==> config.mk <==
export PLATFORM = asap7
export DESIGN_NAME = hall_call_panel
export DESIGN_NICKNAME = d
export VERILOG_FILES = /design/src/rtl/hall_call_panel.sv
export SDC_FILE = /design/constraint.sdc
export NUM_CORES = 1
export LEC_CHECK = 0
export ABC_CLOCK_PERIOD_IN_PS = 1005
export BUFFER_PORTS_ARGS = -buffer_cell BUFx2_ASAP7_75t_R
export CORE_ASPECT_RATIO = 0.8
export CORE_MARGIN = 1.5
export CORE_UTILIZATION = 42
export CORNER = BC
export CTS_CLUSTER_DIAMETER = 10
export DETAILED_ROUTE_END_ITERATION = 6
export PLACE_DENSITY = 0.57
export RECOVER_POWER = 50
export SKIP_CTS_REPAIR_TIMING = 1
export SLEW_MARGIN = 5
export SYNTH_ARGS = -nofsm -noshare
export SYNTH_HDL_FRONTEND = slang
export SYNTH_SLANG_ARGS = --single-unit
==> constraint.sdc <==
# times in ps, capacitances in fF
create_clock -name clk -period 1005 [get_ports clk]
set_input_delay 0 -clock clk [delete_from_list [all_inputs] [get_ports clk]]
set_output_delay 0 -clock clk [all_outputs]
set_load 2 [all_outputs]
==> src/rtl/hall_call_panel.sv <==
// Hall-call button front end: synchronise, debounce and latch 12 buttons until the controller clears them.
// Optional STUCK_DETECT_EN adds per-button hold timers that drop and block calls from jammed buttons.
module hall_call_panel #(
   parameter int DEBOUNCE_CYCLES = 200000,
   parameter int STUCK_CYCLES    = 500000000
) (
   input  logic        clk,
   input  logic        reset,
   input  logic [11:0] btn_raw,
   input  logic [11:0] clr,
   output logic [11:0] req,
   output logic [11:0] lamp,
   output logic [11:0] new_req,
   output logic [3:0]  pending_cnt,
   output logic [11:0] stuck
);

   localparam int NB = 12;
   localparam int CW = (DEBOUNCE_CYCLES > 1) ? $clog2(DEBOUNCE_CYCLES + 1) : 1;
   localparam logic [CW-1:0] DB_LAST = CW'(DEBOUNCE_CYCLES - 1);

   logic [NB-1:0] r_s1;
   logic [NB-1:0] r_s2;
   logic [NB-1:0] w_stable;
   logic [NB-1:0] w_press;
   logic [NB-1:0] w_req;
   logic [NB-1:0] w_new_req;
   logic [NB-1:0] w_stuck;
   logic [NB-1:0] w_stuck_hit;
   logic [3:0]    w_pop;

   if (DEBOUNCE_CYCLES < 1) begin : g_bad_debounce
      $error("DEBOUNCE_CYCLES must be at least 1");
   end

   always_ff @(posedge clk) begin
      if (reset) begin
         r_s1 <= '0;
         r_s2 <= '0;
      end else begin
         r_s1 <= btn_raw;
         r_s2 <= r_s1;
      end
   end

   genvar gi;
   generate
      for (gi = 0; gi < NB; gi++) begin : g_bit
         logic [CW-1:0] r_cnt;
         logic          r_stable;
         logic          r_req;
         logic          r_new_req;
         logic          w_mismatch;
         logic          w_accept;

         assign w_mismatch = r_s2[gi] ^ r_stable;
         assign w_accept   = w_mismatch && (r_cnt == DB_LAST);
         // A press is the edge where a debounced 0->1 change is accepted.
         assign w_press[gi] = w_accept && r_s2[gi];

         always_ff @(posedge clk) begin
            if (reset) begin
               r_cnt    <= '0;
               r_stable <= 1'b0;
            end else if (w_mismatch) begin
               if (w_accept) begin
                  r_stable <= r_s2[gi];
                  r_cnt    <= '0;
               end else begin
                  r_cnt <= r_cnt + CW'(1);
               end
            end else begin
               r_cnt <= '0;
            end
         end

         always_ff @(posedge clk) begin
            if (reset) begin
               r_req     <= 1'b0;
               r_new_req <= 1'b0;
            end else begin
               r_new_req <= 1'b0;
               if (clr[gi] || w_stuck_hit[gi]) begin
                  r_req <= 1'b0;
               end else if (w_press[gi] && !r_req && !w_stuck[gi]) begin
                  r_req     <= 1'b1;
                  r_new_req <= 1'b1;
               end
            end
         end

         assign w_stable[gi]  = r_stable;
         assign w_req[gi]     = r_req;
         assign w_new_req[gi] = r_new_req;

`ifdef STUCK_DETECT_EN
         localparam int HW = (STUCK_CYCLES > 1) ? $clog2(STUCK_CYCLES + 1) : 1;
         localparam logic [HW-1:0] HOLD_LAST = HW'(STUCK_CYCLES - 1);
         localparam logic [HW-1:0] HOLD_MAX  = HW'(STUCK_CYCLES);

         logic [HW-1:0] r_hold;
         logic          r_stuck;
         logic          w_fall;

         assign w_fall          = w_accept && !r_s2[gi];
         assign w_stuck_hit[gi] = r_stable && !r_stuck && (r_hold == HOLD_LAST);

         // Hold count saturates so a jammed button is flagged only once.
         always_ff @(posedge clk) begin
            if (reset) begin
               r_hold  <= '0;
               r_stuck <= 1'b0;
            end else begin
               if (!r_stable) begin
                  r_hold <= '0;
               end else if (r_hold != HOLD_MAX) begin
                  r_hold <= r_hold + HW'(1);
               end
               if (w_fall) begin
                  r_stuck <= 1'b0;
               end else if (w_stuck_hit[gi]) begin
                  r_stuck <= 1'b1;
               end
            end
         end

         assign w_stuck[gi] = r_stuck;
`else
         assign w_stuck_hit[gi] = 1'b0;
         assign w_stuck[gi]     = 1'b0;
`endif
      end
   endgenerate

`ifndef STUCK_DETECT_EN
   if (STUCK_CYCLES < 1) begin : g_bad_stuck
      $error("STUCK_CYCLES must be at least 1");
   end
`endif

   always_comb begin
      w_pop = '0;
      for (int i = 0; i < NB; i++) begin
         w_pop = w_pop + {3'b000, w_req[i]};
      end
   end

   assign req         = w_req;
   assign lamp        = w_req;
   assign new_req     = w_new_req;
   assign stuck       = w_stuck;
   assign pending_cnt = w_pop;

endmodule

==> flow_summary.json, run 1 <==
{
  "grt_first_pass_wirelength_mm": 4.58,
  "vdd_ir_drop_max_mv": 1.37,
  "synth.largest_area_cell": "DFFHQNx1_ASAP7_75t_R",
  "max_clock_freq_mhz": 2210,
  "vias_per_cell": 6.89,
  "worst_skew_pair.late_latency_ps": 66,
  "yosys_register_bits": 276,
  "critPathLaunchType": "register",
  "worst-r2r-cell-count": 5,
  "seqPwrFrac_pct": 55.1,
  "crit_path_end_kind": "output port",
  "min_path_cells": 7,
  "synth_xor_area_share_pct": 4.82,
  "finalMaxSlewViolations": 0,
  "holdCritStartpoint": "clr[4]",
  "place_inst": 1451,
  "route.final.wire_length_mm": 2.89,
  "class_of_the_tightest_hold_or_removal_check": "in -> reg",
  "vias_in_the_first_global_route": 9685,
  "synth_simple_gate_area_share_pct": 38.1,
  "drc": 0,
  "yosys.cell_count.top_type": "DFFHQNx1_ASAP7_75t_R",
  "drt_first_iter_violations": 187,
  "layout.cell_area.non_filler_um2": 195,
  "layout.core_utilization_pct": 47.0,
  "synthDistinctLibCells": 33,
  "intPower_mw": 0.591,
  "clock_skews_ps": 7.75,
  "period_utilization_pct": 45.1,
  "grt_max_degree": 35,
  "rsz0062_at_grt": "false",
  "placementRows": 67,
  "place_congestion": 0.520,
  "floorplan.die.width_um": 25.9,
  "vias": 11059,
  "cap_viol_max_count": 0,
  "synth_flop_cell": "DFFHQNx1_ASAP7_75t_R",
  "synth.cell_area_um2": 176,
  "number_of_buffers_inserted_during_clock_tree_synthesis": 16,
  "grt_util_all_layers_pct": 6.05,
  "synth_area_leaders": "DFFHQNx1_ASAP7_75t_R, AND3x1_ASAP7_75t_R, NAND2x1_ASAP7_75t_R, OR3x1_ASAP7_75t_R, XOR2x2_ASAP7_75t_R",
  "overflow": 0,
  "timing.critical_path.mode_cell": "FAx1_ASAP7_75t_R",
  "synth.avg_cell_area_um2": 0.133,
  "overall_die_height_um": 21.3,
  "dr.pass1.iters": 4,
  "diodes": 0,
  "synth_commonest_cells": "DFFHQNx1_ASAP7_75t_R, AND3x1_ASAP7_75t_R, NAND2x1_ASAP7_75t_R, INVx1_ASAP7_75t_R, OR3x1_ASAP7_75t_R",
  "synthToLayoutAreaGrowth_pct": 10.5,
  "die_ar_um2": 553,
  "wl_per_cell_um": 1.80,
  "top_usage_layer": "M2",
  "fin_setup_tns_ps": 0,
  "placeable_core_region_um2": 414,
  "worstPathMaxFanout": 4,
  "p_sw_share_pct": 22.0,
  "critical-path-max-stage-delay_ps": 63,
  "worstPathArrival_ps": 453,
  "p_leak_nw": 119,
  "route.antenna.remaining_nets": 0,
  "dp_hpwl_mm": 2.02,
  "start_util_pct": 42.6,
  "worst_r2r_startpoint": "g_bit[4].r_cnt[1]$_SDFF_PP0_",
  "relSlewSlack_pct": 35.7,
  "final.hold.worst_slack_ps": 0.731,
  "tightestPinTransition_ps": 206,
  "gr-usage-m4_pct": 1.70,
  "finalSetupViolations": 0,
  "post-route-min-period_ps": 453,
  "asyncSetResetFlopFracSynth_pct": 0,
  "dp_worst_setup_slack_ps": 615,
  "synth_fa_ha_area_share_pct": 0.885,
  "critical-path-slowest-cell": "FAx1_ASAP7_75t_R",
  "pwr_density_cell_nw_per_um2": 3890,
  "fin_total_pwr_mw": 0.758,
  "synth_sequential_area_ratio_pct": 45.6,
  "htreeDepth": 1,
  "fin_cells": 1604,
  "clkTransAtPathRegs_ps": 16,
  "ys.warnings.count": 1,
  "path_cells": "INVx1 -> FAx1 -> FAx1 -> INVx1 -> FAx1 -> FAx1 -> OR2x2 -> FAx1 -> XNOR2x2 -> XNOR2x2 -> BUFx2",
  "crit_required_ps": 1005,
  "groute.layer.m3.usage_pct": 11.5,
  "floorplan.io_pins": 78,
  "holdPathEnd": "g_bit[4].r_new_req$_SDFF_PP0_",
  "result_of_the_run": "completed",
  "placement.cell_area_um2": 179,
  "combinationalPowerShare_pct": 3.3,
  "num-nets-final": 1494,
  "terminus_of_the_critical_flop_to_flop_path": "g_bit[4].r_cnt[16]$_SDFF_PP0_",
  "synth_top_area_share_pct": 45.6,
  "m2_usage_pct": 15.3,
  "synth_comb_area_leader": "simple AND/OR/NAND/NOR gates",
  "crit_type": "reg -> out",
  "netSwitchingPower_mw": 0.167,
  "compound_gate_fraction_of_synth_area_pct": 4.44,
  "port-buffer-count": 65,
  "r2r_setup_slack_ps": 756,
  "timing.final.hold_violations": 0,
  "tritoncts_num_sinks": 276,
  "drive_above_1_share_pct": 28.4,
  "buffer_cell_driving_the_clock_tree_root": "BUFx8_ASAP7_75t_R",
  "cts_tree": "done",
  "post-route-worst-setup-slack_ps": 552,
  "synthCells": 1324,
  "pwr-share-clk_pct": 41.7,
  "cts.path.max_buffers": 3
}
cell type report:
class | count | area, µm²
clock buffer | 20 | 5.60
clock inverter | 7 | 0.773
fill | 2089 | 219
inverter | 104 | 4.55
multi-input combinational | 859 | 85.0
sequential | 276 | 80.5
tap | 134 | 3.91
tie | 12 | 0.525
timing repair buffer | 192 | 14.0
state kept, by name (all words and copies together), names as in the netlist:
name,count
r_s1,12
g_bit.r_stable,12
r_s2,12
g_bit.r_req,12
g_bit.r_cnt,216
g_bit.r_new_req,12
metal layers:
metal	wire [µm]	part of all wire, %
M2	1350	47
M3	1320	46
M4	150	5.2
M5	73	2.5
M6	0	0
M7	0	0
worst max-delay path by stage:
stage	startpoint	end	slack, ps	cells after the start
6_report	g_bit[1].r_req$_SDFFE_PP0P_	pending_cnt[2]	552	11
2_1_floorplan	g_bit[1].r_req$_SDFFE_PP0P_	pending_cnt[2]	658	10
3_3_place_gp	g_bit[1].r_req$_SDFFE_PP0P_	pending_cnt[2]	621	11
5_1_grt	g_bit[1].r_req$_SDFFE_PP0P_	pending_cnt[2]	527	11
4_1_cts	g_bit[1].r_req$_SDFFE_PP0P_	pending_cnt[2]	542	11
3_5_place_dp	g_bit[1].r_req$_SDFFE_PP0P_	pending_cnt[2]	615	11
worst max-delay path, delay by kind of cell (launching register included):
family	cells	cell delay (ps)
buffers and inverters	3	51
adder cells (fa/ha/maj)	5	217
AND/OR/NAND/NOR	1	28
flip-flops	1	41
XOR/XNOR	2	50
cell usage in the layout, fill, tap and decap left out, drive strengths merged:
master | Yosys | layout
AND3 | 190 | 190
INV | 104 | 111
AND5 | 11 | 11
OR4 | 64 | 64
XOR2 | 39 | 39
OR3 | 86 | 86
XNOR2 | 14 | 14
OA211 | 9 | 9
NOR2 | 41 | 41
OR5 | 39 | 39
NAND2 | 166 | 166
FA | 7 | 7
DFFHQN | 276 | 276
OR2 | 60 | 60
AOI211 | 3 | 3
OAI21 | 36 | 36
OA21 | 9 | 9
NAND3 | 2 | 2
MAJ | 1 | 1
AND2 | 57 | 57
TIELO | 1 | 12
AOI21 | 6 | 6
AND4 | 14 | 14
AO21 | 5 | 5
BUF | 84 | 212
power groups by stage:
stage / combinational, mW / clock, mW / sequential [mW]
final: 0.0249 / 0.316 / 0.417
after CTS: 0.0155 / 0.322 / 0.418
after global placement: 0.0155 / 0 / 0.432
after global routing: 0.0264 / 0.333 / 0.417
after floorplan: 0.0128 / 0 / 0.431
after detailed placement: 0.0154 / 0 / 0.432
cell families after synthesis:
family,after synthesis
AOI/OAI and AO/OA,68
xor gates and xnor gates,53
adders and majority gates,8
buffers and inverters,188
DFF,276
other,1
and+or+nand+nor,730
(Power assumes the default switching activity.)
==> run 2, diff against run 1 <==
Settings changed: ABC_CLOCK_PERIOD_IN_PS 1005 to 430.
Clock period 1005 ps to 430 ps, I/O delays scaled along.
==> flow_summary.json, run 2 (synthesis results as in run 1) <==
{
  "result_of_the_run": "finished with violations",
  "violations": "setup timing",
  "grt_max_degree": 34,
  "drc": 0,
  "pwr-share-clk_pct": 40.8,
  "seqPwrFrac_pct": 55.9,
  "most-common-layout-cells": "DFFHQNx1_ASAP7_75t_R, BUFx2_ASAP7_75t_R, AND3x1_ASAP7_75t_R",
  "cts_tree": "done",
  "period_utilization_pct": 106,
  "timing.critical_path.max_delay_family": "adder cells",
  "multi_input_comb_area_um2": 85.0,
  "relSlewSlack_pct": 55.8,
  "timing.final.hold_violations": 0,
  "overall_die_height_um": 21.3,
  "floorplan.die.width_um": 25.9,
  "p_leak_nw": 120,
  "largest-register": "g_bit.r_cnt",
  "vias": 11122,
  "crit_start": "g_bit[3].r_req$_SDFFE_PP0P_",
  "critical-path-max-stage-delay_ps": 56,
  "fill_cells": 2056,
  "worstPathMaxFanout": 3,
  "path_cells": "INVx2 -> FAx1 -> FAx1 -> INVx1 -> FAx1 -> FAx1 -> OR2x2 -> FAx1 -> XNOR2x2 -> XNOR2x2 -> BUFx3",
  "vdd_ir_drop_max_mv": 3.22,
  "post-route-worst-setup-slack_ps": -26.5,
  "terminus_of_the_critical_flop_to_flop_path": "g_bit[1].r_cnt[16]$_SDFF_PP0_",
  "floorplan.io_pins": 78,
  "m3WireLength_mm": 1.33,
  "crit_required_ps": 430,
  "num-nets-final": 1501,
  "grt_first_pass_wirelength_mm": 4.63,
  "start_util_pct": 42.6,
  "most_frequent_standard_cell_in_the_layout_excluding_fill_and_tap_cells": "DFFHQNx1_ASAP7_75t_R",
  "r2r_setup_slack_ps": 182,
  "finalMaxSlewViolations": 0,
  "worst_r2r_startpoint": "g_bit[1].r_cnt[0]$_SDFF_PP0_",
  "dr.pass1.iters": 4,
  "dp_hpwl_mm": 2.05,
  "route.antenna.remaining_nets": 0,
  "placeable_core_region_um2": 414,
  "worstPathArrival_ps": 457,
  "post-route-min-period_ps": 457,
  "crit_type": "reg -> out",
  "vias_per_cell": 6.91,
  "pwr_density_cell_nw_per_um2": 8940,
  "cap_viol_max_count": 0,
  "intPower_mw": 1.37,
  "clkTransAtPathRegs_ps": 16,
  "drt_first_iter_violations": 228,
  "ff_latch_area_um2": 80.5,
  "timing.critical_path.buf_inv": 3,
  "wl_per_cell_um": 1.82,
  "htreeDepth": 1,
  "finalSetupViolations": 1,
  "layout.core_utilization_pct": 47.2,
  "netSwitchingPower_mw": 0.372,
  "class_of_the_tightest_hold_or_removal_check": "in -> reg",
  "tritoncts_num_sinks": 276,
  "synthToLayoutAreaGrowth_pct": 10.7,
  "drive_above_1_share_pct": 28.9,
  "critical-path-slowest-cell": "FAx1_ASAP7_75t_R",
  "cts.path.max_buffers": 3,
  "fin_total_pwr_mw": 1.75,
  "max_clock_freq_mhz": 2190,
  "number_of_buffers_inserted_during_clock_tree_synthesis": 16,
  "combinationalPowerShare_pct": 3.3,
  "port-buffer-count": 65,
  "p_sw_share_pct": 21.3,
  "dr_wl_m4_um": 155,
  "route.final.wire_length_mm": 2.93,
  "worst_skew_pair.late_latency_ps": 67,
  "diodes": 0,
  "buffer_cell_driving_the_clock_tree_root": "BUFx8_ASAP7_75t_R",
  "clock_skews_ps": 8.07,
  "rsz0062_at_grt": "true",
  "tightestPinTransition_ps": 142,
  "overflow": 0,
  "critPathLaunchType": "register",
  "wirelength_m2_mm": 1.37,
  "place_congestion": 0.526,
  "largest_register_ff_count": 216,
  "placementRows": 67,
  "grt_util_all_layers_pct": 6.12,
  "crit_path_end_kind": "output port",
  "vias_in_the_first_global_route": 9734,
  "worst-r2r-cell-count": 5,
  "timing.critical_path.mode_cell": "FAx1_ASAP7_75t_R",
  "cp_num_cells": 11,
  "final.hold.worst_slack_ps": 0.845,
  "endpoint": "pending_cnt[2]",
  "die_ar_um2": 553
}
-- run 2: cell types whose count changed in the layout (fill, tap and decap cells not counted), sizes merged --
cell and delta:
CKINVDC +1, BUF +10, INV -6
-- run 2: stage by stage --
stage	setup WS [ps]	TNS, ps	std cells	area [µm²]
CTS	-31.7	-31.7	1477	186
detailed placement	39.2	0	1452	179
global placement	44.9	0	1452	179
floorplan	83.1	0	1335	177
finish	-26.5	-26.5	1609	195
global route	-44.0	-58.0	1609	195
-- run 2: worst min-delay path by stage --
| stage | start | end | slack [ps] | cells after the start |
|---|---|---|---|---|
| global route | clr[9] | g_bit[9].r_req$_SDFFE_PP0P_ | 0.2 | 7 |
| detailed placement | clr[11] | g_bit[11].r_req$_SDFFE_PP0P_ | 12 | 2 |
| floorplan | clr[11] | g_bit[11].r_req$_SDFFE_PP0P_ | -4 | 1 |
| global placement | clr[11] | g_bit[11].r_req$_SDFFE_PP0P_ | 12 | 2 |
| CTS | clr[11] | g_bit[11].r_req$_SDFFE_PP0P_ | -59 | 2 |
| finish | reset | r_s2[11]$_SDFF_PP0_ | 0.8 | 4 |
-- run 2: cell type report --
| class | count | share of cell area (%) |
|---|---|---|
| clock buffers | 23 | 2.94 |
| flip-flops and latches | 276 | 41.2 |
| inverters | 104 | 2.35 |
| repair buffers | 199 | 7.49 |
| well taps | 134 | 2.00 |
| tie cells | 12 | 0.269 |
| multi-input cells | 859 | 43.5 |
| clock inverters | 2 | 0.224 |
-- run 2: tightest hold or removal path: cells and delay by family --
family | cells | cell delay, ps
buffers and inverters | 3 | 54
and+or+nand+nor | 1 | 13
-- run 2: per-layer routing --
| metal | GRT usage, % | vias up | part of all wire (%) |
|---|---|---|---|
| M3 | 11.6 | 319 | 45 |
| M1 | - | 4715 | - |
| M2 | 15.5 | 6017 | 47 |
| M7 | 0 | - | 0 |
| M6 | 0 | 0 | 0 |
| M5 | 1.10 | 0 | 2.6 |
| M4 | 1.75 | 71 | 5.3 |
-- run 2: power by group through the flow --
| stage | sequential (mW) | combinational (mW) | clock, mW |
|---|---|---|---|
| 2_1_floorplan | 1.01 | 0.0298 | 0 |
| 3_3_place_gp | 1.01 | 0.0364 | 0 |
| 3_5_place_dp | 1.01 | 0.0364 | 0 |
| 4_1_cts | 0.978 | 0.0365 | 0.726 |
| 5_1_grt | 0.976 | 0.0618 | 0.752 |
| 6_report | 0.976 | 0.0583 | 0.712 |
==> run 3, diff against run 2 <==
Settings changed: ABC_CLOCK_PERIOD_IN_PS 430 to 450, CTS_BUF_LIST from default to BUFx8_ASAP7_75t_R.
Clock period 430 ps to 450 ps, I/O delays scaled along.
==> flow_summary.json, run 3 (synthesis results as in run 1) <==
{
  "htreeDepth": 1,
  "drive_above_1_share_pct": 28.9,
  "dr.pass1.iters": 4,
  "number_of_buffers_inserted_during_clock_tree_synthesis": 31,
  "dp_worst_setup_slack_ps": 58.4,
  "p_leak_nw": 118,
  "tritoncts_num_sinks": 276,
  "vias": 11224,
  "path_cells": "INVx2 -> FAx1 -> FAx1 -> INVx1 -> FAx1 -> FAx1 -> OR2x2 -> FAx1 -> XNOR2x2 -> XNOR2x2 -> BUFx3",
  "crit_required_ps": 450,
  "post-route-min-period_ps": 450,
  "timing.critical_path.buf_inv": 3,
  "port-buffer-count": 65,
  "vdd_ir_drop_max_mv": 1.90,
  "dr_wl_m4_um": 156,
  "route.final.wire_length_mm": 2.95,
  "max_clock_freq_mhz": 2220,
  "wirelength_m2_mm": 1.38,
  "drt_first_iter_violations": 190,
  "buffer_cell_driving_the_clock_tree_root": "BUFx8_ASAP7_75t_R",
  "grt_max_degree": 34,
  "drc": 0,
  "worstPathMaxFanout": 4,
  "timing.critical_path.mode_cell": "FAx1_ASAP7_75t_R",
  "placeable_core_region_um2": 414,
  "floorplan.die.width_um": 25.9,
  "grt_first_pass_wirelength_mm": 4.69,
  "most-common-layout-cells": "DFFHQNx1_ASAP7_75t_R, BUFx2_ASAP7_75t_R, AND3x1_ASAP7_75t_R",
  "period_utilization_pct": 99.9,
  "r2r_setup_slack_ps": 202,
  "crit_type": "reg -> out",
  "terminus_of_the_critical_flop_to_flop_path": "g_bit[1].r_cnt[16]$_SDFF_PP0_",
  "largest_register_ff_count": 216,
  "holdCritStartpoint": "reset",
  "clock_skews_ps": 5.47,
  "rsz0062_at_grt": "true",
  "start_util_pct": 42.6,
  "floorplan.io_pins": 78,
  "die_ar_um2": 553,
  "crit_path_end_kind": "output port",
  "layout.core_utilization_pct": 47.1,
  "relSlewSlack_pct": 52.2,
  "critical-path-max-stage-delay_ps": 63,
  "num-nets-final": 1510,
  "placementRows": 67,
  "vias_per_cell": 6.91,
  "cap_viol_max_count": 0,
  "timing.final.hold_violations": 0,
  "post-route-worst-setup-slack_ps": 0.319,
  "critPathLaunchType": "register",
  "placement.cell_area_um2": 179,
  "timing.critical_path.max_delay_family": "adder cells",
  "cts.path.max_buffers": 3,
  "class_of_the_tightest_hold_or_removal_check": "in -> reg",
  "grt_util_all_layers_pct": 6.20,
  "most_frequent_standard_cell_in_the_layout_excluding_fill_and_tap_cells": "DFFHQNx1_ASAP7_75t_R",
  "worst_r2r_startpoint": "g_bit[1].r_cnt[0]$_SDFF_PP0_",
  "worstPathArrival_ps": 450,
  "holdPathEnd": "r_s2[4]$_SDFF_PP0_",
  "critical-path-slowest-cell": "FAx1_ASAP7_75t_R",
  "finalSetupViolations": 0,
  "result_of_the_run": "completed",
  "layout.cell_area.non_filler_um2": 195,
  "place_congestion": 0.522,
  "dp_hpwl_mm": 2.05,
  "route.antenna.remaining_nets": 0,
  "cts_tree": "done",
  "min_path_cells": 4,
  "vias_in_the_first_global_route": 9777,
  "clkTransAtPathRegs_ps": 11,
  "synthToLayoutAreaGrowth_pct": 10.6,
  "diodes": 0,
  "m3WireLength_mm": 1.30,
  "worst-r2r-cell-count": 5,
  "finalMaxSlewViolations": 0,
  "worst_skew_pair.late_latency_ps": 66,
  "largest-register": "g_bit.r_cnt",
  "wl_per_cell_um": 1.81,
  "overall_die_height_um": 21.3,
  "pwr_density_cell_nw_per_um2": 8430,
  "overflow": 0,
  "tightestPinTransition_ps": 153
}
## run 3: worst max-delay path by stage
stage / startpoint / depth (start not counted) / slack [ps] / end
2_1_floorplan: g_bit[1].r_req$_SDFFE_PP0P_ / 10 / 103 / pending_cnt[2]
3_3_place_gp: g_bit[1].r_req$_SDFFE_PP0P_ / 11 / 64 / pending_cnt[2]
3_5_place_dp: g_bit[1].r_req$_SDFFE_PP0P_ / 11 / 58 / pending_cnt[2]
4_1_cts: g_bit[1].r_req$_SDFFE_PP0P_ / 11 / -14 / pending_cnt[2]
5_1_grt: g_bit[1].r_req$_SDFFE_PP0P_ / 11 / -22 / pending_cnt[2]
6_report: g_bit[1].r_req$_SDFFE_PP0P_ / 11 / 0.3 / pending_cnt[2]
## run 3: area by class of cell
type / instances / area [µm²]
fillers: 2121 / 219
clock inverters: 14 / 0.642
clock buffers: 33 / 5.77
tie cells: 12 / 0.525
inverters: 104 / 4.59
flip-flops and latches: 276 / 80.5
repair buffers: 193 / 14.1
multi-input cells: 859 / 85.0
well taps: 134 / 3.91
## run 3: layer usage
metal | share of wire, % | GRT usage, % | vias up
M7 | 0 | 0 | -
M6 | 0 | 0 | 0
M5 | 3.5 | 1.36 | 0
M4 | 5.3 | 1.67 | 98
M3 | 44 | 11.4 | 324
M2 | 47 | 15.9 | 6062
M1 | - | - | 4740
## run 3: worst reg2reg max path, stage by stage, from the launching register on
cell                  delay, ps
DFFHQNx1_ASAP7_75t_R         49
OR5x2_ASAP7_75t_R            48
OR4x1_ASAP7_75t_R            50
OR5x1_ASAP7_75t_R            50
XOR2x2_ASAP7_75t_R           31
AND2x4_ASAP7_75t_R           13
## run 3: where the power goes
group          internal (mW)  switching (mW)  total (mW)  leakage [nW]
Sequential             0.931         0.00476       0.936          45.5
Clock                  0.337           0.315       0.652          5.28
Combinational         0.0301          0.0253      0.0556          67.6
## run 3: through the flow
| step | cells | hold WS, ps | TNS (ps) | power (mW) |
|---|---|---|---|---|
| 2_1_floorplan | 1335 | -4.19 | 0 | 0.992 |
| 3_3_place_gp | 1452 | 12.4 | 0 | 0.999 |
| 3_5_place_dp | 1452 | 12.1 | 0 | 0.999 |
| 4_1_cts | 1499 | -59.4 | -14.3 | 1.64 |
| 5_1_grt | 1625 | 0.785 | -22.5 | 1.69 |
| 6_report | 1625 | 0.278 | 0 | 1.64 |
